$ cat src/rtl/capture_scheduler.sv
`default_nettype none
// ============================================================================
// Module   : capture_scheduler
// Purpose  : Round-robin arbiter in front of one shared capture/hold register.
//            Optional macro CAPTURE_SCHED_PRIO0_EN gives requester 0 priority.
// Revision : 1.0 - initial release
// ============================================================================
module capture_scheduler #(
  parameter int NREQ = 4,
  parameter int DW   = 9,
  parameter int HOLD = 3,
  localparam int IW  = $clog2(NREQ)
) (
  input  logic                 clk,
  input  logic                 rst_n,
  input  logic [NREQ-1:0]      req,
  input  logic [NREQ*DW-1:0]   data,
  output logic [NREQ-1:0]      gnt,
  output logic                 busy,
  output logic                 done,
  output logic [DW+IW:0]       y
);

  localparam int CW = (HOLD > 1) ? $clog2(HOLD) : 1;

  typedef enum logic [0:0] {
    S_IDLE = 1'b0,
    S_BUSY = 1'b1
  } state_t;

  state_t          state_q, state_d;
  logic [IW-1:0]   ptr_q, ptr_d;
  logic [CW-1:0]   cnt_q, cnt_d;
  logic [NREQ-1:0] gnt_q, gnt_d;
  logic            busy_q, busy_d;
  logic            done_q, done_d;
  logic [DW-1:0]   cap_data_q, cap_data_d;
  logic [IW-1:0]   cap_id_q, cap_id_d;
  logic            cap_valid_q, cap_valid_d;

  logic            hi_found;
  logic [IW-1:0]   hi_idx;
  logic [IW-1:0]   lo_idx;
  logic [IW-1:0]   win_idx;
  logic [DW-1:0]   win_data;

  // Winner = lowest request at/above ptr, else lowest request overall (wrap).
  always_comb begin
    hi_found = 1'b0;
    hi_idx   = '0;
    lo_idx   = '0;
    for (int i = NREQ - 1; i >= 0; i--) begin
      if (req[i]) begin
        lo_idx = IW'(i);
        if (IW'(i) >= ptr_q) begin
          hi_found = 1'b1;
          hi_idx   = IW'(i);
        end
      end
    end
    win_idx = hi_found ? hi_idx : lo_idx;
`ifdef CAPTURE_SCHED_PRIO0_EN
    if (req[0]) begin
      win_idx = '0;
    end
`endif
    win_data = '0;
    for (int i = 0; i < NREQ; i++) begin
      if (win_idx == IW'(i)) begin
        win_data = data[i*DW +: DW];
      end
    end
  end

  always_comb begin
    state_d     = state_q;
    ptr_d       = ptr_q;
    cnt_d       = cnt_q;
    gnt_d       = gnt_q;
    busy_d      = busy_q;
    done_d      = done_q;
    cap_data_d  = cap_data_q;
    cap_id_d    = cap_id_q;
    cap_valid_d = cap_valid_q;
    case (state_q)
      S_IDLE: begin
        done_d = 1'b0;
        if (req != '0) begin
          state_d     = S_BUSY;
          gnt_d       = NREQ'(1) << win_idx;
          busy_d      = 1'b1;
          cnt_d       = CW'(HOLD - 1);
          cap_id_d    = win_idx;
          cap_data_d  = win_data;
          cap_valid_d = 1'b0;
        end
      end
      S_BUSY: begin
        if (cnt_q != '0) begin
          cnt_d = cnt_q - CW'(1);
        end else begin
          state_d     = S_IDLE;
          gnt_d       = '0;
          busy_d      = 1'b0;
          done_d      = 1'b1;
          cap_valid_d = 1'b1;
          ptr_d       = (cap_id_q == IW'(NREQ - 1)) ? '0 : cap_id_q + IW'(1);
        end
      end
      default: state_d = S_IDLE;
    endcase
  end

  always_ff @(posedge clk or negedge rst_n) begin
    if (!rst_n) begin
      state_q     <= S_IDLE;
      ptr_q       <= '0;
      cnt_q       <= '0;
      gnt_q       <= '0;
      busy_q      <= 1'b0;
      done_q      <= 1'b0;
      cap_data_q  <= '0;
      cap_id_q    <= '0;
      cap_valid_q <= 1'b0;
    end else begin
      state_q     <= state_d;
      ptr_q       <= ptr_d;
      cnt_q       <= cnt_d;
      gnt_q       <= gnt_d;
      busy_q      <= busy_d;
      done_q      <= done_d;
      cap_data_q  <= cap_data_d;
      cap_id_q    <= cap_id_d;
      cap_valid_q <= cap_valid_d;
    end
  end

  assign gnt  = gnt_q;
  assign busy = busy_q;
  assign done = done_q;
  assign y    = {cap_data_q, cap_id_q, cap_valid_q};

endmodule
`default_nettype wire

$ cat config.mk
export PLATFORM = ihp-sg13g2
export DESIGN_NAME = capture_scheduler
export DESIGN_NICKNAME = d
export VERILOG_FILES = /design/src/rtl/capture_scheduler.sv
export SDC_FILE = /design/constraint.sdc
export NUM_CORES = 1
export LEC_CHECK = 0
export BUFFER_PORTS_ARGS = -buffer_cell sg13g2_buf_4
export CORE_MARGIN = 22
export CORE_UTILIZATION = 45
export CTS_CLUSTER_SIZE = 7
export DETAILED_ROUTE_END_ITERATION = 7
export GPL_TIMING_DRIVEN = 0
export HOLD_SLACK_MARGIN = 0.05
export PLACE_DENSITY = 0.79
export SLEW_MARGIN = 20
export SYNTH_ARGS = -nofsm -noshare
export SYNTH_HDL_FRONTEND = slang
export SYNTH_SLANG_ARGS = --single-unit
export TNS_END_PERCENT = 30
$ cat constraint.sdc
create_clock -name clk -period 1.13 [get_ports clk]
set_input_delay 0.113 -clock clk [delete_from_list [all_inputs] [get_ports clk]]
set_output_delay 0.113 -clock clk [all_outputs]
set_load 0.05 [all_outputs]
=== After elaboration in Yosys (flattened, before gate mapping) ===
Cells that the tools add are included.

* Register bits: 23
* Input port bits: 42
* Output and inout bits: 18
* Word-level logic and storage cells: 70

* Muxes and demuxes: 39
* Bitwise logic cells: 2
* Shift operators: 1
* Equality and inequality tests: 7
* Add/sub/neg operators: 2
* Order comparisons: 3
* Reduce and logical (&&, ||, !) cells: 7

{| class="wikitable"
|+ Operator list
! operator !! count
|-
| 2-to-1 mux 9 bit || 4
|-
| 2-to-1 mux 2 bit || 14
|-
| 2-to-1 mux 1 bit || 13
|-
| 2-to-1 mux 4 bit || 2
|-
| one-hot mux 1 bit (2 select lines) || 4
|-
| one-hot mux 4 bit (2 select lines) || 1
|-
| AND reduction 2 bit || 4
|-
| == test 2 bit (second input constant) || 3
|-
| greater-or-equal comparator 1 x 2 -> 1 bit (first input constant) || 2
|-
| != test 2 bit (second input constant) || 2
|-
| one-hot mux 2 bit (2 select lines) || 1
|-
| nonzero test 4 bit || 1
|-
| << shifter 1 x 2 -> 4 bit (first input constant) || 1
|-
| adder 2 x 1 -> 2 bit (second input constant) || 1
|-
| == test 2 x 1 -> 1 bit (second input constant) || 1
|-
| greater-or-equal comparator 2 bit (first input constant) || 1
|-
| zero test 2 bit || 1
|-
| != test 2 x 1 -> 1 bit (second input constant) || 1
|-
| inverter 1 bit || 2
|-
| nonzero test 2 bit || 1
|-
| subtractor 2 x 1 -> 2 bit (second input constant) || 1
|}

=== Longest topological paths before layout ===
Gate-level depths: netlist of run 1.

* Word-level depth: 13
* Gate-level depth with buffers: 7
* Gate-level depth less buffers: 5

=== Worst setup path before layout of run 1 ===
OpenSTA, ideal clock, no wires.

* Path type: register -> register
* Start point: register ptr_q[1]
* End point: register cap_data_q[0]
* Data required time: 0.992 ns
* Setup time: 0.138 ns
* Arrival: 0.870 ns
* Buffers on the path: 2
* Clock period less this slack: 1.009 ns
* Setup slack: 0.121 ns
* Stages on the path, launching flop included: 8
* Cell sequence: dfrbpq_1 > nand2b_2 > nand3_1 > buf_8 > nand3b_1 > buf_8 > a22oi_1 > a221oi_1

* Longest elaborated chain between the ends: 13
* Elaborated cells between the ends (all ways): 24
* Those cells by class: order compare (3); eq/ne (3); mux (17); reduce/logical (1)

{| class="wikitable"
|+ RTL lines
! item !! line !! source
|-
| start: declaration || 32 || <nowiki>logic [IW-1:0] ptr_q, ptr_d;</nowiki>
|-
| start signal: assignment || 127 || <nowiki>ptr_q <= ptr_d;</nowiki>
|-
| greater-or-equal comparator 2 bit || 55 || <nowiki>if (IW'(i) >= ptr_q) begin</nowiki>
|-
| 2-to-1 mux 2 bit / 2-to-1 mux 1 bit (equally long branches) || 55 ||
|-
| 2-to-1 mux 2 bit / 2-to-1 mux 1 bit (equally long branches) || 53 || <nowiki>if (req[i]) begin</nowiki>
|-
| 2-to-1 mux 2 bit / 2-to-1 mux 1 bit (equally long branches) || 55 ||
|-
| 2-to-1 mux 2 bit / 2-to-1 mux 1 bit (equally long branches) || 53 ||
|-
| 2-to-1 mux 2 bit / 2-to-1 mux 1 bit (equally long branches) || 55 ||
|-
| 2-to-1 mux 2 bit / 2-to-1 mux 1 bit (equally long branches) || 53 ||
|-
| 2-to-1 mux 2 bit (*) || 61 || <nowiki>win_idx = hi_found ? hi_idx : lo_idx;</nowiki>
|-
| zero test 2 bit || 69 || <nowiki>if (win_idx == IW'(i)) begin</nowiki>
|-
| 2-to-1 mux 9 bit (3 in series) || 69 ||
|-
| 2-to-1 mux 9 bit (*) || 69 ||
|-
| end signal: assignment || 132 || <nowiki>cap_data_q <= cap_data_d;</nowiki>
|-
| end: declaration || 37 || <nowiki>logic [DW-1:0] cap_data_q, cap_data_d;</nowiki>
|}

Every way passes the cells marked *; elsewhere a longest branch is shown, timed or not.
A chain may end at the register's enable or synchronous reset.

=== Worst setup path in the final report of run 1 ===
Same ends and word-level chain as after synthesis.

==> results.json, run 1 <==
{
  "taps": 0,
  "fin_nets": 275,
  "grt-ovfl-total": 0,
  "dominantRegCellSynth": "dfrbpq_1",
  "layout_commonest_cell": "buf_4",
  "crit_arrival_ps": 1210,
  "r2r_slack_ps": -20,
  "hold_depth": 3,
  "status": "finished, violations left",
  "rsz0062_at_grt": "yes",
  "hold_end": "cap_data_q[1]",
  "final_core_util_pct": 70.2,
  "coreArea_um2": 5210,
  "detail_route.iter0.violations": 80,
  "vias": 1435,
  "routedWlPerCell_um": 30.6,
  "yosysWarnings": 1,
  "cp-end-kind": "flop",
  "reg2reg_to": "cap_data_q[0]",
  "crit_path_start_kind": "flop",
  "vdd_drop_max_v": 0.0139,
  "crit_fanout": 8,
  "placed_cell_area_um2": 3340,
  "die_area_um2": 13600,
  "grt_usage_pct": 7.39,
  "preCtsSetupSlack_ps": -438,
  "hold_violations": 0,
  "syn_inst": 142,
  "grt_pass1_wl_mm": 11.0,
  "cts_tree": "built",
  "cts_hold_buf": 0,
  "required_ps": 1190,
  "synth_area_leader_cell": "dfrbpq_1",
  "timing.critical_path.slowest_stage_cell": "dfrbpq_2",
  "ys_types": 26,
  "initial_core_util_pct": 45.7,
  "ios": 60,
  "root_buffer": "buf_4",
  "dr.pass1.iters": 4,
  "crit_chain": "nand2b_2, nand3_1, buf_8, nand3b_1, buf_8, buf_16, a22oi_1, a221oi_1",
  "relSlewSlack_pct": 89.0,
  "clock_path_buffers": 2,
  "p_leak_nw": 132,
  "seq_area_frac_synth_pct": 47.3,
  "synth_seq_cells": 23,
  "power_density_nw_per_um2": 1200,
  "final_cell_area_um2": 3650,
  "mostFrequentLayoutCells": "66 x buf_4, 21 x dfrbpq_1, 17 x buf_1, 15 x and2_1, 14 x o21ai_1",
  "drv_fanout": 0,
  "numCtsBuffers": 5,
  "yosysTopAreaCellShare_pct": 47.3,
  "tns_ps": -40.4,
  "synth.avg_cell_area_um2": 16.8,
  "finalMaxSlewViolations": 0,
  "period_share_pct": 102,
  "drc": 0,
  "worst_path_most_repeated_cell": "buf_8",
  "failed_checks": "setup timing",
  "p_total_mw": 4.40,
  "timing.hold.ws_ps": 147,
  "die_h_um": 117,
  "hold_path.class": "in -> reg",
  "insertion_delay_ps": 190,
  "stdcell_count": 232,
  "drive_gt1_share_pct": 40.5,
  "reg2reg_depth": 8,
  "antenna_found_initial": 0,
  "numClockSinks": 23,
  "ys_top_cells_by_area": "dfrbpq_1 47%, and2_1 6.1%, a221oi_1 5.5%, or4_1 5.5%, o21ai_1 5.3%",
  "setup_viol": 5,
  "tightest_slew_ps": 276,
  "timing_worst_setup_path_type": "reg -> reg",
  "grt_max_degree": 9,
  "finalClockSkew_ps": 1.34,
  "dp_hpwl_mm": 5.57,
  "hp-start": "data[19]",
  "htreeDepth": 2,
  "fin_crit_ps": 1150,
  "die_x_um": 117,
  "clkTransAtPathRegs_ps": 40,
  "routed_wl_mm": 7.10,
  "cap_violations": 0,
  "syn_area_um2": 2380,
  "area_growth_pct": 53.4,
  "ant_nets": 0,
  "portBuffers": 59,
  "n_antenna_cell": 0,
  "cpPeakStageDelay_ps": 210,
  "fmax_mhz": 871,
  "rows": 19,
  "worst_slack_ps": -17.9,
  "place_congestion": 0.599,
  "synthesis.nets": 184,
  "grt_pass1_vias": 1560,
  "r2r_start": "ptr_q[1]",
  "vias_per_cell": 6.19,
  "dpl.cell_count": 215
}
==> per-layer routing <==
layer	GRT usage, %	vias to the layer above	wire [µm]
Metal1	-	719	-
Metal5	0	-	8
Metal3	12.4	53	3450
Metal4	0	2	315
Metal2	17.9	661	3330
==> what timing repair did <==
| item | in CTS | in global routing |
|---|---|---|
| pin swaps | 19 | 12 |
| resized for setup | 28 | 11 |
| setup endpoints to repair | 14 | 14 |
| setup buffers | 14 | 2 |
| gates cloned | 0 | 0 |
| hold endpoints to repair | 0 | 0 |
==> synthesized netlist by cell type (2+ instances only) <==
cell,count
buf_2,3
nand2_1,11
buf_4,2
nor2_1,13
nand4_1,2
a21oi_1,3
or4_1,9
buf_8,3
dfrbpq_1,23
a221oi_1,9
inv_1,5
buf_1,2
a22oi_1,10
a21o_1,7
and2_1,16
o21ai_1,14
==> area by class of cell <==
type                    count  area, µm²
plain buffers               9        136
clock inverters             1       5.44
repair buffers             85       1180
clock buffers               5       72.6
inverters                   5       27.2
multi-input cells         104       1100
fillers                   245       1550
flip-flops and latches     23       1130
==> where the power goes <==
group	switching, mW	internal [mW]	total, mW
clock	0.177	0.166	0.343
combinational	1.23	1.01	2.24
sequential	0.175	1.64	1.82
==> cells by family after synthesis <==
logic type / synth area share (%)
simple gates: 24.7
compound gates: 20.3
flops: 47.3
buf+inv: 7.09
xor+xnor: 0.610
==> how the worst max path moves through the flow <==
stage | start | slack [ps] | depth (start not counted) | endpoint
global placement | ptr_q[1] | 20 | 7 | cap_data_q[1]
CTS | ptr_q[1] | -40 | 8 | cap_data_q[3]
global route | ptr_q[0] | -80 | 9 | cap_data_q[7]
detailed placement | ptr_q[1] | -440 | 9 | cap_data_q[2]
floorplan | ptr_q[1] | 120 | 7 | cap_data_q[0]
finish | ptr_q[1] | -20 | 8 | cap_data_q[0]
==> registers in the layout, indices dropped and copies added, names as in the netlist <==
| register | cells |
|---|---|
| cap_valid_q | 1 |
| gnt | 4 |
| cap_id_q | 2 |
| busy | 1 |
| done | 1 |
| cnt_q | 2 |
| ptr_q | 2 |
| cap_data_q | 9 |
| state_q | 1 |
==> critical path: cells and delay by family, from the launching register on <==
family                 cells  cell delay, ps
flip-flops                 1             210
buffers and inverters      3             290
AND/OR/NAND/NOR            3             330
AO/OA/AOI/OAI              2             190
No activity file was read; power rests on OpenSTA's default activity.
==> run 2: changes to the inputs <==
--- a/config.mk
+++ b/config.mk
@@ -6,7 +6,7 @@
 export NUM_CORES = 1
 export LEC_CHECK = 0
 export BUFFER_PORTS_ARGS = -buffer_cell sg13g2_buf_4
-export CORE_MARGIN = 22
+export CORE_MARGIN = 20
 export CORE_UTILIZATION = 45
 export CTS_CLUSTER_SIZE = 7
 export DETAILED_ROUTE_END_ITERATION = 7
==> results.json, run 2 (same netlist as run 1, synthesis figures left out) <==
{
  "final_cell_area_um2": 3850,
  "root_buffer": "buf_4",
  "portBuffers": 59,
  "stdcell_count": 239,
  "routedWlPerCell_um": 32.1,
  "regArea_um2": 1130,
  "finalClockSkew_ps": 8.13,
  "crit_path_start_kind": "flop",
  "ios": 60,
  "multi_input_area_um2": 1100,
  "numClockSinks": 23,
  "period_share_pct": 108,
  "fmax_mhz": 821,
  "cp-end-kind": "flop",
  "clockPowerShare_pct": 7.5,
  "grt_pass1_vias": 1565,
  "largest_reg_flops": 9,
  "clkTransAtPathRegs_ps": 50,
  "hold_depth": 3,
  "rsz0062_at_grt": "yes",
  "area_growth_pct": 61.9,
  "fin_crit_ps": 1220,
  "drc": 0,
  "cts_hold_buf": 0,
  "grt_max_degree": 9,
  "status": "finished, violations left",
  "p_seq_share_pct": 39.1,
  "routed_wl_mm": 7.68,
  "place_congestion": 0.615,
  "finalMaxSlewViolations": 0,
  "swShare_pct": 35.8,
  "ant_nets": 0,
  "combPwrFrac_pct": 53.4,
  "relSlewSlack_pct": 89.8,
  "insertion_delay_ps": 190,
  "dr.pass1.iters": 4,
  "cap_violations": 0,
  "crit_fanout": 7,
  "p_leak_nw": 107,
  "rows": 18,
  "coreArea_um2": 4930,
  "numCtsBuffers": 5,
  "hold_path.class": "in -> reg",
  "drv_fanout": 0,
  "worst_slack_ps": -88.2,
  "p_sw_mw": 1.67,
  "power_density_nw_per_um2": 1210,
  "timing_worst_setup_path_type": "reg -> reg",
  "vdd_drop_max_v": 0.0143,
  "failed_checks": "setup timing",
  "drive_gt1_share_pct": 40.2,
  "n_antenna_cell": 0,
  "p_int_mw": 3.00,
  "die_h_um": 113,
  "vias_per_cell": 6.48,
  "cts_tree": "built",
  "detail_route.iter0.violations": 118,
  "layout_commonest_cell": "buf_4",
  "crit_arrival_ps": 1260,
  "die_x_um": 113,
  "antenna_found_initial": 0,
  "preCtsSetupSlack_ps": -432,
  "dpl.cell_count": 214,
  "reg2reg_depth": 7,
  "setup_viol": 7,
  "fill_cells": 210,
  "taps": 0,
  "hold_violations": 0,
  "largest_register": "cap_data_q",
  "required_ps": 1170,
  "grt-ovfl-total": 0,
  "die_area_um2": 12700,
  "dp_hpwl_mm": 5.52,
  "mostFrequentLayoutCells": "65 x buf_4, 23 x buf_1, 21 x dfrbpq_1, 14 x and2_1, 14 x o21ai_1",
  "htreeDepth": 2,
  "initial_core_util_pct": 48.3,
  "vias": 1549,
  "tightest_slew_ps": 257,
  "grt_pass1_wl_mm": 11.0,
  "clock_path_buffers": 2,
  "grt_usage_pct": 8.12,
  "fin_nets": 282,
  "placed_cell_area_um2": 3330
}
-- run 2: changes by cell type in the layout (fill, tap and decap cells not counted), sizes merged --
| cell | previous run | this run |
|---|---|---|
| buf | 99 | 106 |
-- run 2: layer usage --
layer	vias up	wire [µm]	part of all wire, %	GRT usage, %
Metal5	-	2	0.026	0
Metal4	2	560	7.3	0.540
Metal3	98	3600	47	13.3
Metal2	716	3520	46	19.5
Metal1	733	-	-	-
-- run 2: layout make-up --
type	count	area share (%)
clock inverters	1	0.141
plain buffers	9	4.05
clock buffers	5	1.88
repair buffers	92	35.2
flip-flops and latches	23	29.3
inverters	5	0.706
multi-input cells	104	28.7
-- run 2: worst max-delay path: stages (launching register included) --
cell and delay (ps):
dfrbpq_2 210, nand2b_2 130, nand3_1 70, buf_8 90, buf_1 160, and2_1 140
a22oi_1 90, a221oi_1 190
-- run 2: final timing paths --
check / startpoint / end / slack (ps)
min in group asynchronous: rst_n / gnt[0] / 330
worst min-delay path: data[23] / cap_data_q[5] / 150
worst min register to register: cap_valid_q / cap_valid_q / 300
worst max-delay path: ptr_q[1] / cap_data_q[8] / -90
worst max register to register: ptr_q[1] / cap_data_q[8] / -90
max in group asynchronous: rst_n / cap_data_q[7] / 720
-- run 2: timing repair --
action | 4_1_cts | 5_1_grt
setup buffers | 11 | 12
pin swaps | 15 | 16
setup endpoints to repair | 14 | 14
resized for setup | 27 | 22
-- run 2: power groups by stage --
stage,logic (mW),clock network [mW],registers [mW]
2_1_floorplan,0.799,0,2.22
3_3_place_gp,1.85,0,1.81
3_5_place_dp,1.96,0,1.83
4_1_cts,2.22,0.352,1.83
5_1_grt,2.62,0.381,1.86
6_report,2.50,0.348,1.83
-- run 2: per-stage QoR --
stage	hold WS, ps	power [mW]	util (%)	setup TNS [ps]
2_1_floorplan	210	3.02	-	0
3_3_place_gp	280	3.66	65.6	-56.1
3_5_place_dp	292	3.79	67.5	-4290
4_1_cts	139	4.40	73.9	-587
5_1_grt	135	4.86	78.1	-1000
6_report	147	4.67	78.1	-298
==> run 3: changes to the inputs <==
--- a/config.mk
+++ b/config.mk
@@ -11,7 +11,7 @@
 export CTS_CLUSTER_SIZE = 7
 export DETAILED_ROUTE_END_ITERATION = 7
 export GPL_TIMING_DRIVEN = 0
-export HOLD_SLACK_MARGIN = 0.05
+export HOLD_SLACK_MARGIN = 0.15
 export PLACE_DENSITY = 0.79
 export SLEW_MARGIN = 20
 export SYNTH_ARGS = -nofsm -noshare
==> results.json, run 3 (same netlist as run 1, synthesis figures left out) <==
{
  "p_int_mw": 2.99,
  "cpPeakStageDelay_ps": 210,
  "die_x_um": 113,
  "layout_commonest_cell": "buf_4",
  "cp-endpoint": "cap_data_q[7]",
  "cap_violations": 0,
  "relSlewSlack_pct": 89.5,
  "cts_tree": "built",
  "routedWlPerCell_um": 32.0,
  "fin_crit_ps": 1220,
  "drc": 0,
  "clock_path_buffers": 2,
  "r2r_slack_ps": -90,
  "grt_usage_pct": 8.27,
  "mostFrequentLayoutCells": "66 x buf_4, 23 x buf_1, 21 x dfrbpq_1, 14 x and2_1, 14 x o21ai_1",
  "largest_reg_flops": 9,
  "swShare_pct": 35.6,
  "fill_cells": 200,
  "detail_route.iter0.violations": 129,
  "fmax_mhz": 822,
  "rows": 18,
  "insertion_delay_ps": 190,
  "portBuffers": 59,
  "required_ps": 1160,
  "hold_violations": 0,
  "vdd_drop_max_v": 0.0141,
  "final_cell_area_um2": 3890,
  "grt-ovfl-total": 0,
  "grt_pass1_wl_mm": 11.2,
  "area_growth_pct": 63.3,
  "status": "finished, violations left",
  "ios": 60,
  "fin_nets": 285,
  "die_area_um2": 12700,
  "placed_cell_area_um2": 3330,
  "place_congestion": 0.615,
  "dp_hpwl_mm": 5.52,
  "hold_path.class": "in -> reg",
  "cp-end-kind": "flop",
  "timing_worst_setup_path_type": "reg -> reg",
  "setup_viol": 9,
  "failed_checks": "setup timing",
  "crit_fanout": 6,
  "rsz0062_at_grt": "yes",
  "crit_chain": "buf_2, nor2_2, and2_2, buf_8, buf_16, nor2_2, buf_8, a22oi_1, a221oi_1",
  "root_buffer": "buf_4",
  "p_seq_share_pct": 39.3,
  "crit_path_start": "ptr_q[1]",
  "multi_input_area_um2": 1100,
  "finalMaxSlewViolations": 0,
  "reg2reg_to": "cap_data_q[7]",
  "initial_core_util_pct": 48.3,
  "taps": 0,
  "dr.pass1.iters": 4,
  "p_sw_mw": 1.65,
  "htreeDepth": 2,
  "crit_path_start_kind": "flop",
  "drive_gt1_share_pct": 39.7,
  "coreArea_um2": 4930,
  "power_density_nw_per_um2": 1190,
  "finalClockSkew_ps": 7.02,
  "clkTransAtPathRegs_ps": 50,
  "antenna_found_initial": 0,
  "r2r_start": "ptr_q[1]",
  "numClockSinks": 23,
  "vias": 1539,
  "drv_fanout": 0,
  "regArea_um2": 1130,
  "vias_per_cell": 6.36,
  "routed_wl_mm": 7.73,
  "die_h_um": 113,
  "worst_slack_ps": -86.2,
  "period_share_pct": 108,
  "ant_nets": 0,
  "largest_register": "cap_data_q",
  "combPwrFrac_pct": 53.3,
  "p_leak_nw": 108,
  "reg2reg_depth": 9,
  "n_antenna_cell": 0,
  "grt_max_degree": 9,
  "numCtsBuffers": 5,
  "clockPowerShare_pct": 7.4,
  "p_total_mw": 4.64,
  "crit_arrival_ps": 1250,
  "tightest_slew_ps": 264,
  "grt_pass1_vias": 1572,
  "timing.critical_path.slowest_stage_cell": "dfrbpq_2"
}
[run 3: power groups by stage]
stage | clock network [mW] | registers [mW] | logic (mW)
after CTS | 0.352 | 1.83 | 2.23
final | 0.343 | 1.82 | 2.48
after detailed placement | 0 | 1.83 | 1.96
after global routing | 0.380 | 1.86 | 2.61
after global placement | 0 | 1.81 | 1.85
after floorplan | 0 | 2.22 | 0.799
[run 3: metrics by stage]
stage | cells | setup slack (ps) | TNS, ps | utilization (%) | hold WS, ps
floorplan | 142 | 121 | 0 | - | 210
global placement | 201 | -17.5 | -56.1 | 65.6 | 280
detailed placement | 214 | -432 | -4290 | 67.5 | 292
CTS | 233 | -95.1 | -587 | 74.9 | 151
global route | 242 | -153 | -1140 | 78.8 | 152
finish | 242 | -86.2 | -339 | 78.8 | 161
[run 3: cell type report]
type,count,share of cell area (%)
Timing Repair Buffer,95,35.8
Clock buffer,5,1.87
Buffer,9,4.01
Multi-Input combinational cell,104,28.4
Inverter,5,0.700
Sequential cell,23,29.1
Clock inverter,1,0.140
[run 3: routing by layer]
| layer | vias up | GRT usage [%] | share of wire [%] | routed length, µm |
|---|---|---|---|---|
| Metal1 | 744 | - | - | - |
| Metal2 | 707 | 20.2 | 47 | 3670 |
| Metal3 | 86 | 13.2 | 45 | 3480 |
| Metal4 | 2 | 0.617 | 7.6 | 586 |
| Metal5 | - | 0 | 0.065 | 5 |
[run 3: repair_timing]
action                                  4_1_cts  5_1_grt
pin swaps                                    15       17
hold buffers                                  3        0
gates resized for setup                      27       22
gates cloned                                  0        0
hold endpoints to repair                      3        0
endpoints found under the setup margin       14       14
setup buffers                                11       12
[run 3: worst min path at each step]
| stage | startpoint | end | slack, ps | depth (start not counted) |
|---|---|---|---|---|
| after floorplan | rst_n | busy | 210 | 0 |
| after global placement | cnt_q[1] | cnt_q[0] | 280 | 2 |
| after detailed placement | cap_valid_q | cap_valid_q | 290 | 2 |
| after CTS | data[26] | cap_data_q[8] | 150 | 3 |
| after global routing | data[22] | cap_data_q[4] | 150 | 3 |
| final | data[6] | cap_data_q[6] | 160 | 3 |
[run 3: critical path, delay by kind of cell (launching register included)]
| kind | cells | cell delay [ps] |
|---|---|---|
| AND/OR/NAND/NOR | 3 | 240 |
| AO/OA/AOI/OAI | 2 | 280 |
| buffers and inverters | 4 | 330 |
| flip-flops | 1 | 210 |
